===== src/rtl/irq_pkg.sv =====
// rtl/irq_pkg.sv - register offsets and bit positions for the interrupt controller
package irq_pkg;

    localparam logic [1:0] OFF_PENDING = 2'd0;
    localparam logic [1:0] OFF_ENABLE  = 2'd1;
    localparam logic [1:0] OFF_CLAIM   = 2'd2;
    localparam logic [1:0] OFF_CTRL    = 2'd3;

    localparam int CLAIM_VALID_BIT = 31;
    localparam int CTRL_GE_BIT     = 0;

endpackage


===== src/rtl/irq_sync.sv =====
// rtl/irq_sync.sv - two-flop synchronizer plus prev flop; emits set pulse (edge) or level
module irq_sync #(
    parameter bit EDGE = 1'b1
) (
    input  logic clk,
    input  logic rst,
    input  logic line,
    output logic set
);

    logic s1;
    logic s2;
    logic prev;

    always_ff @(posedge clk or negedge rst) begin
        if (!rst) begin
            s1   <= 1'b0;
            s2   <= 1'b0;
            prev <= 1'b0;
        end else begin
            s1   <= line;
            s2   <= s1;
            prev <= s2;
        end
    end

    assign set = EDGE ? (s2 & ~prev) : s2;

endmodule


===== src/rtl/irq_ctrl.sv =====
// rtl/irq_ctrl.sv - memory-mapped external interrupt controller feeding the datapath irq input
module irq_ctrl
    import irq_pkg::*;
#(
    parameter int                 NUM_IRQ   = 8,
    parameter logic [NUM_IRQ-1:0] EDGE_MASK = {NUM_IRQ{1'b1}},
    parameter logic [31:0]        BASE_ADDR = 32'hFFFF_0000
) (
    input  logic               clk,
    input  logic               rst,
    input  logic [NUM_IRQ-1:0] irq_lines,
    input  logic [31:0]        address,
    input  logic [31:0]        writeData,
    input  logic               writeMem,
    input  logic               readMem,
    input  logic               stop,
    output logic               hit,
    output logic [31:0]        readData,
    output logic               irq
);

    localparam int PAD = 32 - NUM_IRQ;

    logic [NUM_IRQ-1:0] set_vec;
    logic [NUM_IRQ-1:0] pending;
    logic [NUM_IRQ-1:0] pending_nxt;
    logic [NUM_IRQ-1:0] enable;
    logic               ge;
    logic [NUM_IRQ-1:0] active;
    logic [4:0]         claim_idx;
    logic               claim_valid;
    logic [31:0]        claim_word;
    logic [1:0]         off;
    logic               wr_en;
    logic               claim_fire;
    logic [NUM_IRQ-1:0] w1c_mask;
    logic [NUM_IRQ-1:0] claim_mask;

    for (genvar i = 0; i < NUM_IRQ; i++) begin : g_sync
        irq_sync #(.EDGE(EDGE_MASK[i])) u_sync (
            .clk  (clk),
            .rst  (rst),
            .line (irq_lines[i]),
            .set  (set_vec[i])
        );
    end

    assign hit = (address[31:4] == BASE_ADDR[31:4]);
    assign off = address[3:2];

    // Accesses held by a cache stall repeat later, so they must not cause side effects now.
    assign wr_en      = hit & writeMem & ~stop;
    assign claim_fire = hit & readMem & ~writeMem & ~stop & (off == OFF_CLAIM) & claim_valid;

    assign active      = pending & enable;
    assign claim_valid = |active;

    always_comb begin
        claim_idx = '0;
        for (int i = NUM_IRQ - 1; i >= 0; i--) begin
            if (active[i]) claim_idx = 5'(i);
        end
    end

    always_comb begin
        claim_word                  = '0;
        claim_word[CLAIM_VALID_BIT] = claim_valid;
        claim_word[4:0]             = claim_idx;
    end

    assign w1c_mask   = (wr_en && off == OFF_PENDING) ? writeData[NUM_IRQ-1:0] : '0;
    assign claim_mask = claim_fire ? (NUM_IRQ'(1) << claim_idx) : '0;

    // Edge bits: a new set beats a same-cycle clear. Level bits simply track the synchronized line.
    assign pending_nxt = (((pending & ~(w1c_mask | claim_mask)) | set_vec) & EDGE_MASK)
                       | (set_vec & ~EDGE_MASK);

    always_ff @(posedge clk or negedge rst) begin
        if (!rst) begin
            pending <= '0;
            enable  <= '0;
            ge      <= 1'b0;
            irq     <= 1'b0;
        end else begin
            pending <= pending_nxt;
            irq     <= ge & claim_valid;
            if (wr_en && off == OFF_ENABLE) enable <= writeData[NUM_IRQ-1:0];
            if (wr_en && off == OFF_CTRL)   ge     <= writeData[CTRL_GE_BIT];
        end
    end

    always_comb begin
        readData = '0;
        if (hit) begin
            case (off)
                OFF_PENDING: readData = {{PAD{1'b0}}, pending};
                OFF_ENABLE:  readData = {{PAD{1'b0}}, enable};
                OFF_CLAIM:   readData = claim_word;
                default:     readData = {31'b0, ge};
            endcase
        end
    end

    logic unused_bits;
    assign unused_bits = &{1'b0, address[1:0], writeData[31:NUM_IRQ]};

endmodule


===== config.mk =====
export PLATFORM = ihp-sg13g2
export DESIGN_NAME = irq_ctrl
export DESIGN_NICKNAME = d
export VERILOG_FILES = /design/src/rtl/irq_pkg.sv /design/src/rtl/irq_sync.sv /design/src/rtl/irq_ctrl.sv
export SDC_FILE = /design/constraint.sdc
export NUM_CORES = 1
export LEC_CHECK = 0
export BUFFER_PORTS_ARGS = -buffer_cell sg13g2_buf_2
export CORE_MARGIN = 20
export CORE_UTILIZATION = 48
export DETAILED_ROUTE_END_ITERATION = 6
export PLACE_DENSITY = 0.85
export SLEW_MARGIN = 10
export SYNTH_ARGS = -nofsm -noshare
export SYNTH_HDL_FRONTEND = slang
export SYNTH_HIERARCHICAL = 1
export SYNTH_SLANG_ARGS = --single-unit

===== constraint.sdc =====
create_clock -name clk -period 1.8 [get_ports clk]
set_input_delay 0.27 -clock clk [delete_from_list [all_inputs] [get_ports clk]]
set_output_delay 0.27 -clock clk [all_outputs]
set_load 0.05 [all_outputs]

# After elaboration in Yosys (flattened, before gate mapping)
# Cells that the tools add are included.
# word_totals
input_bits	77
ff_bits	42
out_inout_bits	34
elab_cells	81
# classes
n_shift	1
bitwise_logic	31
eq_ne	4
n_mux	12
n_reduce_logical	5
# ops
op	n
$pmux 32 s3	1
$mux 32	1
$eq 28x28->1 const B	1
$mux 3	6
$and 1x1->1	16
$and 8x8->8	2
$mux 8	2
$or 8x8->8	2
$mux 5	2
$not 1->1	10
$not 8->8	1
$reduce_or 8->1	1
$shl 1x5->8 const A	1
$eq 2x2->1 const B	2
$logic_and 1x1->1	3
$eq 2x1->1 const B	1
$logic_not 2->1	1

# Logic depth before layout (Yosys ltp)
# Gate-level depths: netlist (run 1).
# logic_depth
ltp_word	15
depth_mapped	7
mapped_depth_nobuf	5

# Cells and area by module
# The synthesis (run 1) kept the hierarchy.
# by_module_without_submodules
module	area_per_inst_um2	n_inst	cells_per_inst	seq_area_each_um2
irq_ctrl	2501.8	1	191	881.8
irq_sync	159.7	8	4	147.0

# Worst setup path after synthesis (run 1)
# Ideal clock, no wire load.
# synth_path
path_type	input-to-output
start	input address[8]
end	output readData[31]
path_buffers	0
t_required_ps	1530
path_slack_ps	69
arrival_ps	1461
path_stages	4
cell_sequence	or4_1 > nor4_2 > nand4_1 > nor3_1
# synth_via
elab_chain_cells	2
# synth_lines
element	line	source
start: declaration	irq_ctrl.sv:12	input logic [31:0] address,
$eq 28x28->1	irq_ctrl.sv:48	assign hit = (address[31:4] == BASE_ADDR[31:4]);
$mux 32	irq_ctrl.sv:94	if (hit) begin
end: declaration	irq_ctrl.sv:18	output logic [31:0] readData,
# No other way between the ends.

# Worst setup path after layout (run 1)
# layout_path
start	input address[5]
end	output readData[4]
# The elaborated chain is that of the path after synthesis.

==> results.tsv, run 1 <==
stage	metric	value	unit
status	status	finished, final reports clean	
drt	routed.top_layer	Metal5	
drt	ant_nets	0	
setup_path	end_kind	output port	
setup_path	cp_max_fo	5	
grt	grt_util_all_layers	0.0646	
final_layout	fillers	406	
timing	setup_viol	0	
placed_design	dpl.hpwl	6.35	mm
final_layout	syn_to_final_growth	20.7	%
timing	slew_headroom	0.891	
drt	dr_total_vias	1711	
timing	rsz0062_at_grt	no	
synthesis	syn_area	0.00378	mm^2
cts	numClockSinks	42	
synthesis	syn_inst	223	
floorplanning	ioPinCount	111	
setup_path	cp_top_family	simple AND/OR/NAND/NOR gates	
cts	cts_tree	built	
cts	htreeDepth	3	
floorplanning	taps	0	
setup_path	max_stage_delay	0.28	ns
cts	clk_path_buf_depth	2	
placed_design	routabilityCongestion	0.522	
synthesis	synth_largest_area_cell	dfrbpq_1	
floorplanning	rows	22	
placed_design	portBuffers	61	
synthesis	yosys_warnings	11	
grt	gr-total-overflow	0	
final_layout	fin_nets	382	
drt	metal2_length	3.69	mm
timing	period_needed	1.68	ns
pwr	vdd_ir_drop_max	2.95	mV
setup_path	crit_chain	buf_2, nand2b_1, nor4_1, nand4_1, nand2b_1, nor2_1, buf_2	
cts	clkTransAtPathRegs	0.04	ns
final_layout	n_antenna_cell	0	
pwr	p_per_area	388	mW/mm^2
setup_path	path_buf_inv	2	
grt	antenna_found_initial	0	
setup_path	cp.arrival	1.41	ns
setup_path	critical_path_class	input port to output port	
timing	worst_slew_pin_slew	0.272	ns
timing	max_freq	594	MHz
drt	wl_metal4	145	um
drt	viasPerCell	5.54	
floorplanning	die_w	129	um
floorplanning	dieArea	0.0166	mm^2
setup_path	cp.required	1.53	ns
cts	clk_latency	0.22	ns
setup_path	cp_slowest_cell	nor4_1	
setup_path	critPathLaunchType	input port	
drt	wl_per_cell	25.1	um
drt	first_iter_violations	87	
pwr	p_leak	194	nW
synthesis	synthTopCellsByArea	dfrbpq_1 (54%), buf_1 (5.0%), mux2_1 (4.3%)	
timing	hold_viol	0	
timing	tns	0	ns
cts	cts_root_buffer	buf_4	
timing	drv_slew	0	
timing	skew	0.00348	ns
synthesis	yosysSeqAreaShare	0.544	
synthesis	ys_seq_elements	42	
drt	drc	0	
min_path	timing.hold.worst.class	input port to flip-flop	
cts	post_cts_resize_count	0	
cts	postCtsHoldBufs	0	
grt	grt_max_degree	9	
synthesis	ys_types	27	
timing	whs	0.130	ns
synthesis	syn_avg_cell_area	16.9	um^2
job	drv_cap	0	
grt	grt_pass1_wl	11.4	mm
timing	post-route-period-util	0.935	
final_layout	layout-drive-gt1-share	0.259	
setup_path	reg2reg_slack	0.67	ns
floorplanning	initial_core_util	0.515	
drt	metal3WireLength	3.93	mm
synthesis	yosys.area.top_type_share	0.544	
floorplanning	core_area	0.00734	mm^2
cts	cts_made_buffers	9	
grt	grt_pass1_vias	1749	
floorplanning	die_h	129	um
drt	firstDrtPassIters	4	
timing	drv_fanout	0	
drt	wirelength	7.77	mm
==> placed cells by master, fill, tap and decap left out <==
cell | Yosys | routed
a221oi_1 | 3 | 3
a22oi_1 | 8 | 8
dfrbpq_1 | 42 | 42
nor2b_1 | 2 | 2
inv_1 | 20 | 26
and4_1 | 6 | 6
buf_1 | 26 | 14
buf_4 | 1 | 9
nand2b_1 | 9 | 9
nor2b_2 | 8 | 8
nor4_1 | 3 | 3
nor3_1 | 6 | 6
or2_1 | 4 | 4
o21ai_1 | 17 | 17
buf_2 | 0 | 62
and3_1 | 2 | 2
nand2_1 | 10 | 10
tielo | 1 | 23
or4_1 | 1 | 1
and2_1 | 12 | 12
or3_1 | 1 | 1
a21oi_1 | 11 | 11
mux2_1 | 9 | 9
nor2_1 | 8 | 8
nor4_2 | 1 | 1
nand4_1 | 5 | 5
a21o_1 | 3 | 3
nand3_1 | 4 | 4
==> layout make-up <==
type / count / area (um^2) / share of cell area
Inverter: 20 / 109 / 0.0239
Multi-Input combinational cell: 133 / 1400 / 0.307
Tie cell: 23 / 167 / 0.0366
Sequential cell: 42 / 2060 / 0.451
Clock inverter: 6 / 32.7 / 0.00716
Clock buffer: 9 / 131 / 0.0286
Timing Repair Buffer: 76 / 664 / 0.146
==> registers in the layout, indices dropped and copies added, names as in the netlist <==
name / flops
enable: 8
g_sync.u_sync/prev: 8
g_sync.u_sync/s1: 8
g_sync.u_sync/s2: 8
pending: 8
ge: 1
irq: 1
==> final timing paths <==
path | to | cells after the start | startpoint
max | readData[4] | 7 | address[5]
min | g_sync[3].u_sync/s1 | 1 | irq_lines[3]
max reg2reg | pending[3] | 5 | enable[4]
min reg2reg | g_sync[3].u_sync/s2 | 0 | g_sync[3].u_sync/s1
max in group asynchronous | enable[7] | 3 | rst
min in group asynchronous | g_sync[1].u_sync/s2 | 1 | rst
==> worst register-to-register path: cells and delay by family, from the launching register on <==
kind / cells / stage delay [ns]
flip-flops: 1 / 0.21
AO/OA/AOI/OAI: 3 / 0.41
AND/OR/NAND/NOR: 2 / 0.39
==> Yosys cell counts (all sizes together) <==
| library cell | n |
|---|---|
| a21o | 3 |
| a21oi | 11 |
| a221oi | 3 |
| a22oi | 8 |
| and2 | 12 |
| and3 | 2 |
| and4 | 6 |
| buf | 27 |
| dfrbpq | 42 |
| inv | 20 |
| mux2 | 9 |
| nand2 | 10 |
| nand2b | 9 |
| nand3 | 4 |
| nand4 | 5 |
| nor2 | 8 |
| nor2b | 10 |
| nor3 | 6 |
| nor4 | 4 |
| o21ai | 17 |
| or2 | 4 |
| or3 | 1 |
| or4 | 1 |
| tielo | 1 |
==> where the power goes <==
part           internal (mW)  switching, mW
sequential              1.24        0.00489
clock                  0.193          0.200
combinational         0.0451         0.0884
==> layer usage <==
metal	global-route usage	vias up
Metal5	0	-
Metal4	0	2
Metal3	0.116	29
Metal2	0.146	759
Metal1	-	921
==> metrics by stage <==
stage          power, mW  instance area [um^2]  utilization  cells  worst slack [ns]
3_5_place_dp        1.39                  4390        0.598    293             0.138
3_3_place_gp        1.39                  4390        0.598    293             0.159
2_1_floorplan       1.34                  3940            -    245            0.0686
6_report            1.77                  4560        0.621    309             0.118
5_1_grt             1.83                  4560        0.621    309            0.0423
4_1_cts             1.79                  4560        0.620    308             0.123
==> kinds of logic (layout without fill, tap and decap cells) <==
| group | count (synthesis) | after routing | synth area share |
|---|---|---|---|
| flops | 42 | 42 | 0.544 |
| compound gates | 42 | 42 | 0.112 |
| buf+inv | 47 | 111 | 0.0826 |
| other cells | 1 | 23 | 0.00192 |
| mux | 9 | 9 | 0.0432 |
| simple gates | 82 | 82 | 0.216 |
==> what timing repair did <==
item | in CTS | in global routing
setup endpoints to repair | 0 | 1
setup buffers | 0 | 1
hold endpoints to repair | 0 | 0
No activity file was read; power rests on OpenSTA's default activity.
==> run 2, diff against run 1 <==
--- a/config.mk
+++ b/config.mk
@@ -7,9 +7,9 @@
 export LEC_CHECK = 0
 export BUFFER_PORTS_ARGS = -buffer_cell sg13g2_buf_2
 export CORE_MARGIN = 20
-export CORE_UTILIZATION = 48
+export CORE_UTILIZATION = 40
 export DETAILED_ROUTE_END_ITERATION = 6
-export PLACE_DENSITY = 0.85
+export PLACE_DENSITY = 0.73
 export SLEW_MARGIN = 10
 export SYNTH_ARGS = -nofsm -noshare
 export SYNTH_HDL_FRONTEND = slang
==> run 2 against run 1 <==
Compared with the run above: sequential share of layout area unchanged; maximum frequency increased by 2.2%; final cell count decreased by 0.32%; non-clock buffer count decreased by 1; clock-buffer cell count unchanged; first-iteration DRC count decreased by 41%; largest power group unchanged; sequential power about the same; die area increased by 14%; via count decreased by 1.3%; global-route usage decreased by 0.71 points; power about the same.
==> results.tsv, run 2 (synthesized netlist as in run 1, its figures left out) <==
stage	metric	value	unit
timing	rsz0062_at_grt	no	
grt	grt_pass1_vias	1820	
cts	cts_made_buffers	9	
grt	grt_pass1_wl	11.9	mm
drt	first_iter_violations	51	
min_path	min_to	g_sync[3].u_sync/s1	
setup_path	rr_worst_depth	5	
setup_path	end_kind	output port	
cts	clkTransAtPathRegs	0.04	ns
timing	hold_viol	0	
floorplanning	dieArea	0.0188	mm^2
drt	ant_nets	0	
grt	grt_util_all_layers	0.0575	
drt	dr_total_vias	1689	
pwr	clkPwrFrac	0.222	
timing	period_needed	1.65	ns
timing	slew_headroom	0.900	
placed_design	dpl.hpwl	6.46	mm
grt	gr-total-overflow	0	
final_layout	fin_nets	381	
final_layout	final_common_cell	buf_2	
setup_path	cp.required	1.53	ns
final_layout	layout_common_cells	buf_2 (62), dfrbpq_1 (42), inv_1 (26), tielo (23), o21ai_1 (17)	
timing	drv_slew	0	
cts	cts_tree	built	
pwr	p_leak	311	nW
setup_path	critPathLaunchType	flip-flop	
grt	antenna_found_initial	0	
setup_path	cp_max_fo	4	
setup_path	crit_chain	and2_1, o21ai_1, a21o_1, nand3_1, a221oi_1, buf_2	
setup_path	critical_path_class	flip-flop to output port	
status	status	finished, final reports clean	
final_layout	final_cells	308	
setup_path	path_buf_inv	1	
pwr	vdd_ir_drop_max	3.02	mV
timing	worst_slew_pin_slew	0.250	ns
drt	wirelength	7.86	mm
pwr	pwr-share-comb	0.075	
floorplanning	initial_core_util	0.412	
cts	cts_setup_buffers	0	
min_path	hp-start	irq_lines[3]	
timing	tns	0	ns
pwr	p_per_area	389	mW/mm^2
timing	max_freq	608	MHz
final_layout	fillers	534	
setup_path	max_stage_delay	0.21	ns
min_path	timing.hold.worst.class	input port to flip-flop	
floorplanning	die_w	137	um
final_layout	syn_to_final_growth	20.7	%
setup_path	cp_slowest_cell	dfrbpq_1	
cts	cts_root_buffer	buf_4	
floorplanning	rows	25	
grt	grt_max_degree	9	
floorplanning	ioPinCount	111	
floorplanning	die_h	137	um
cts	clk_path_buf_depth	2	
drt	wl_per_cell	25.5	um
pwr	seq_power_share	0.702	
timing	skew	0.00234	ns
pwr	p_sw	294	uW
drt	wl_metal4	86	um
placed_design	dp.cells	293	
setup_path	r2r-start	pending[5]	
setup_path	cp.arrival	1.38	ns
final_layout	layout-drive-gt1-share	0.263	
job	drv_cap	0	
setup_path	worstReg2RegEnd	pending[3]	
timing	drv_fanout	0	
final_layout	n_antenna_cell	0	
drt	firstDrtPassIters	4	
drt	metal3WireLength	4.08	mm
cts	htreeDepth	3	
placed_design	routabilityCongestion	0.626	
timing	setup_viol	0	
pwr	swShare	0.166	
setup_path	cp_top_family	compound AO/OA/AOI/OAI gates	
drt	metal2_length	3.69	mm
placed_design	portBuffers	61	
min_path	holdPathStages	1	
cts	clk_latency	0.22	ns
placed_design	placed_cell_area	0.00440	mm^2
cts	numClockSinks	42	
drt	viasPerCell	5.48	
floorplanning	taps	0	
drt	drc	0	
final_layout	fin_area	0.00456	mm^2
pwr	internal-power	1.48	mW
floorplanning	core_area	0.00916	mm^2
timing	post-route-period-util	0.914	
setup_path	reg2reg_slack	0.71	ns
## run 2: cell types whose count changed in the layout (fill, tap and decap cells not counted)
cell,previous run,this run
buf_1,14,12
buf_4,9,10
## run 2: cell type report
cell class	instances	area, um^2	share of cell area
clock inverters	6	32.7	0.00716
clock buffers	9	131	0.0286
flip-flops and latches	42	2060	0.451
multi-input cells	133	1400	0.307
repair buffers	75	664	0.146
inverters	20	109	0.0239
tie cells	23	167	0.0366
## run 2: stage by stage
step                 util  setup WS [ns]  hold WS [ns]  power [mW]
global placement    0.480          0.188         0.184        1.39
floorplan               -         0.0686         0.184        1.34
finish              0.498          0.154         0.129        1.77
CTS                 0.498          0.130         0.115        1.79
detailed placement  0.480          0.172         0.184        1.39
global route        0.498        0.00277        0.0962        1.84
## run 2: worst register-to-register path: cells and delay by family, from the launching register on
family	cells	stage delay, ns
AOI/OAI and AO/OA	3	0.40
DFF	1	0.21
and+or+nand+nor	2	0.36
## run 2: timing repair
item	4_1_cts	5_1_grt
endpoints found under the hold margin	0	0
setup endpoints to repair	0	1
hold buffers	0	0
gates resized for setup	0	0
## run 2: metal layers
layer / up-vias / share of wire / GRT usage
Metal2: 740 / 0.47 / 0.124
Metal5: - / 0 / 0
Metal4: 0 / 0.011 / 0
Metal3: 23 / 0.52 / 0.108
Metal1: 926 / - / -
## run 2: power groups by stage
| stage | combinational, mW | sequential [mW] | clock, mW |
|---|---|---|---|
| after floorplan | 0.0839 | 1.26 | 0 |
| after global placement | 0.129 | 1.26 | 0 |
| after detailed placement | 0.131 | 1.26 | 0 |
| after CTS | 0.131 | 1.25 | 0.409 |
| after global routing | 0.144 | 1.25 | 0.446 |
| final | 0.133 | 1.25 | 0.395 |
## run 2: worst max path at each step
stage,from,end,slack (ns),depth (start not counted)
2_1_floorplan,address[8],readData[31],0.07,4
3_3_place_gp,address[8],readData[3],0.19,7
3_5_place_dp,address[8],readData[5],0.17,7
4_1_cts,enable[7],readData[0],0.13,6
5_1_grt,enable[7],readData[0],0.003,6
6_report,pending[6],readData[0],0.15,6
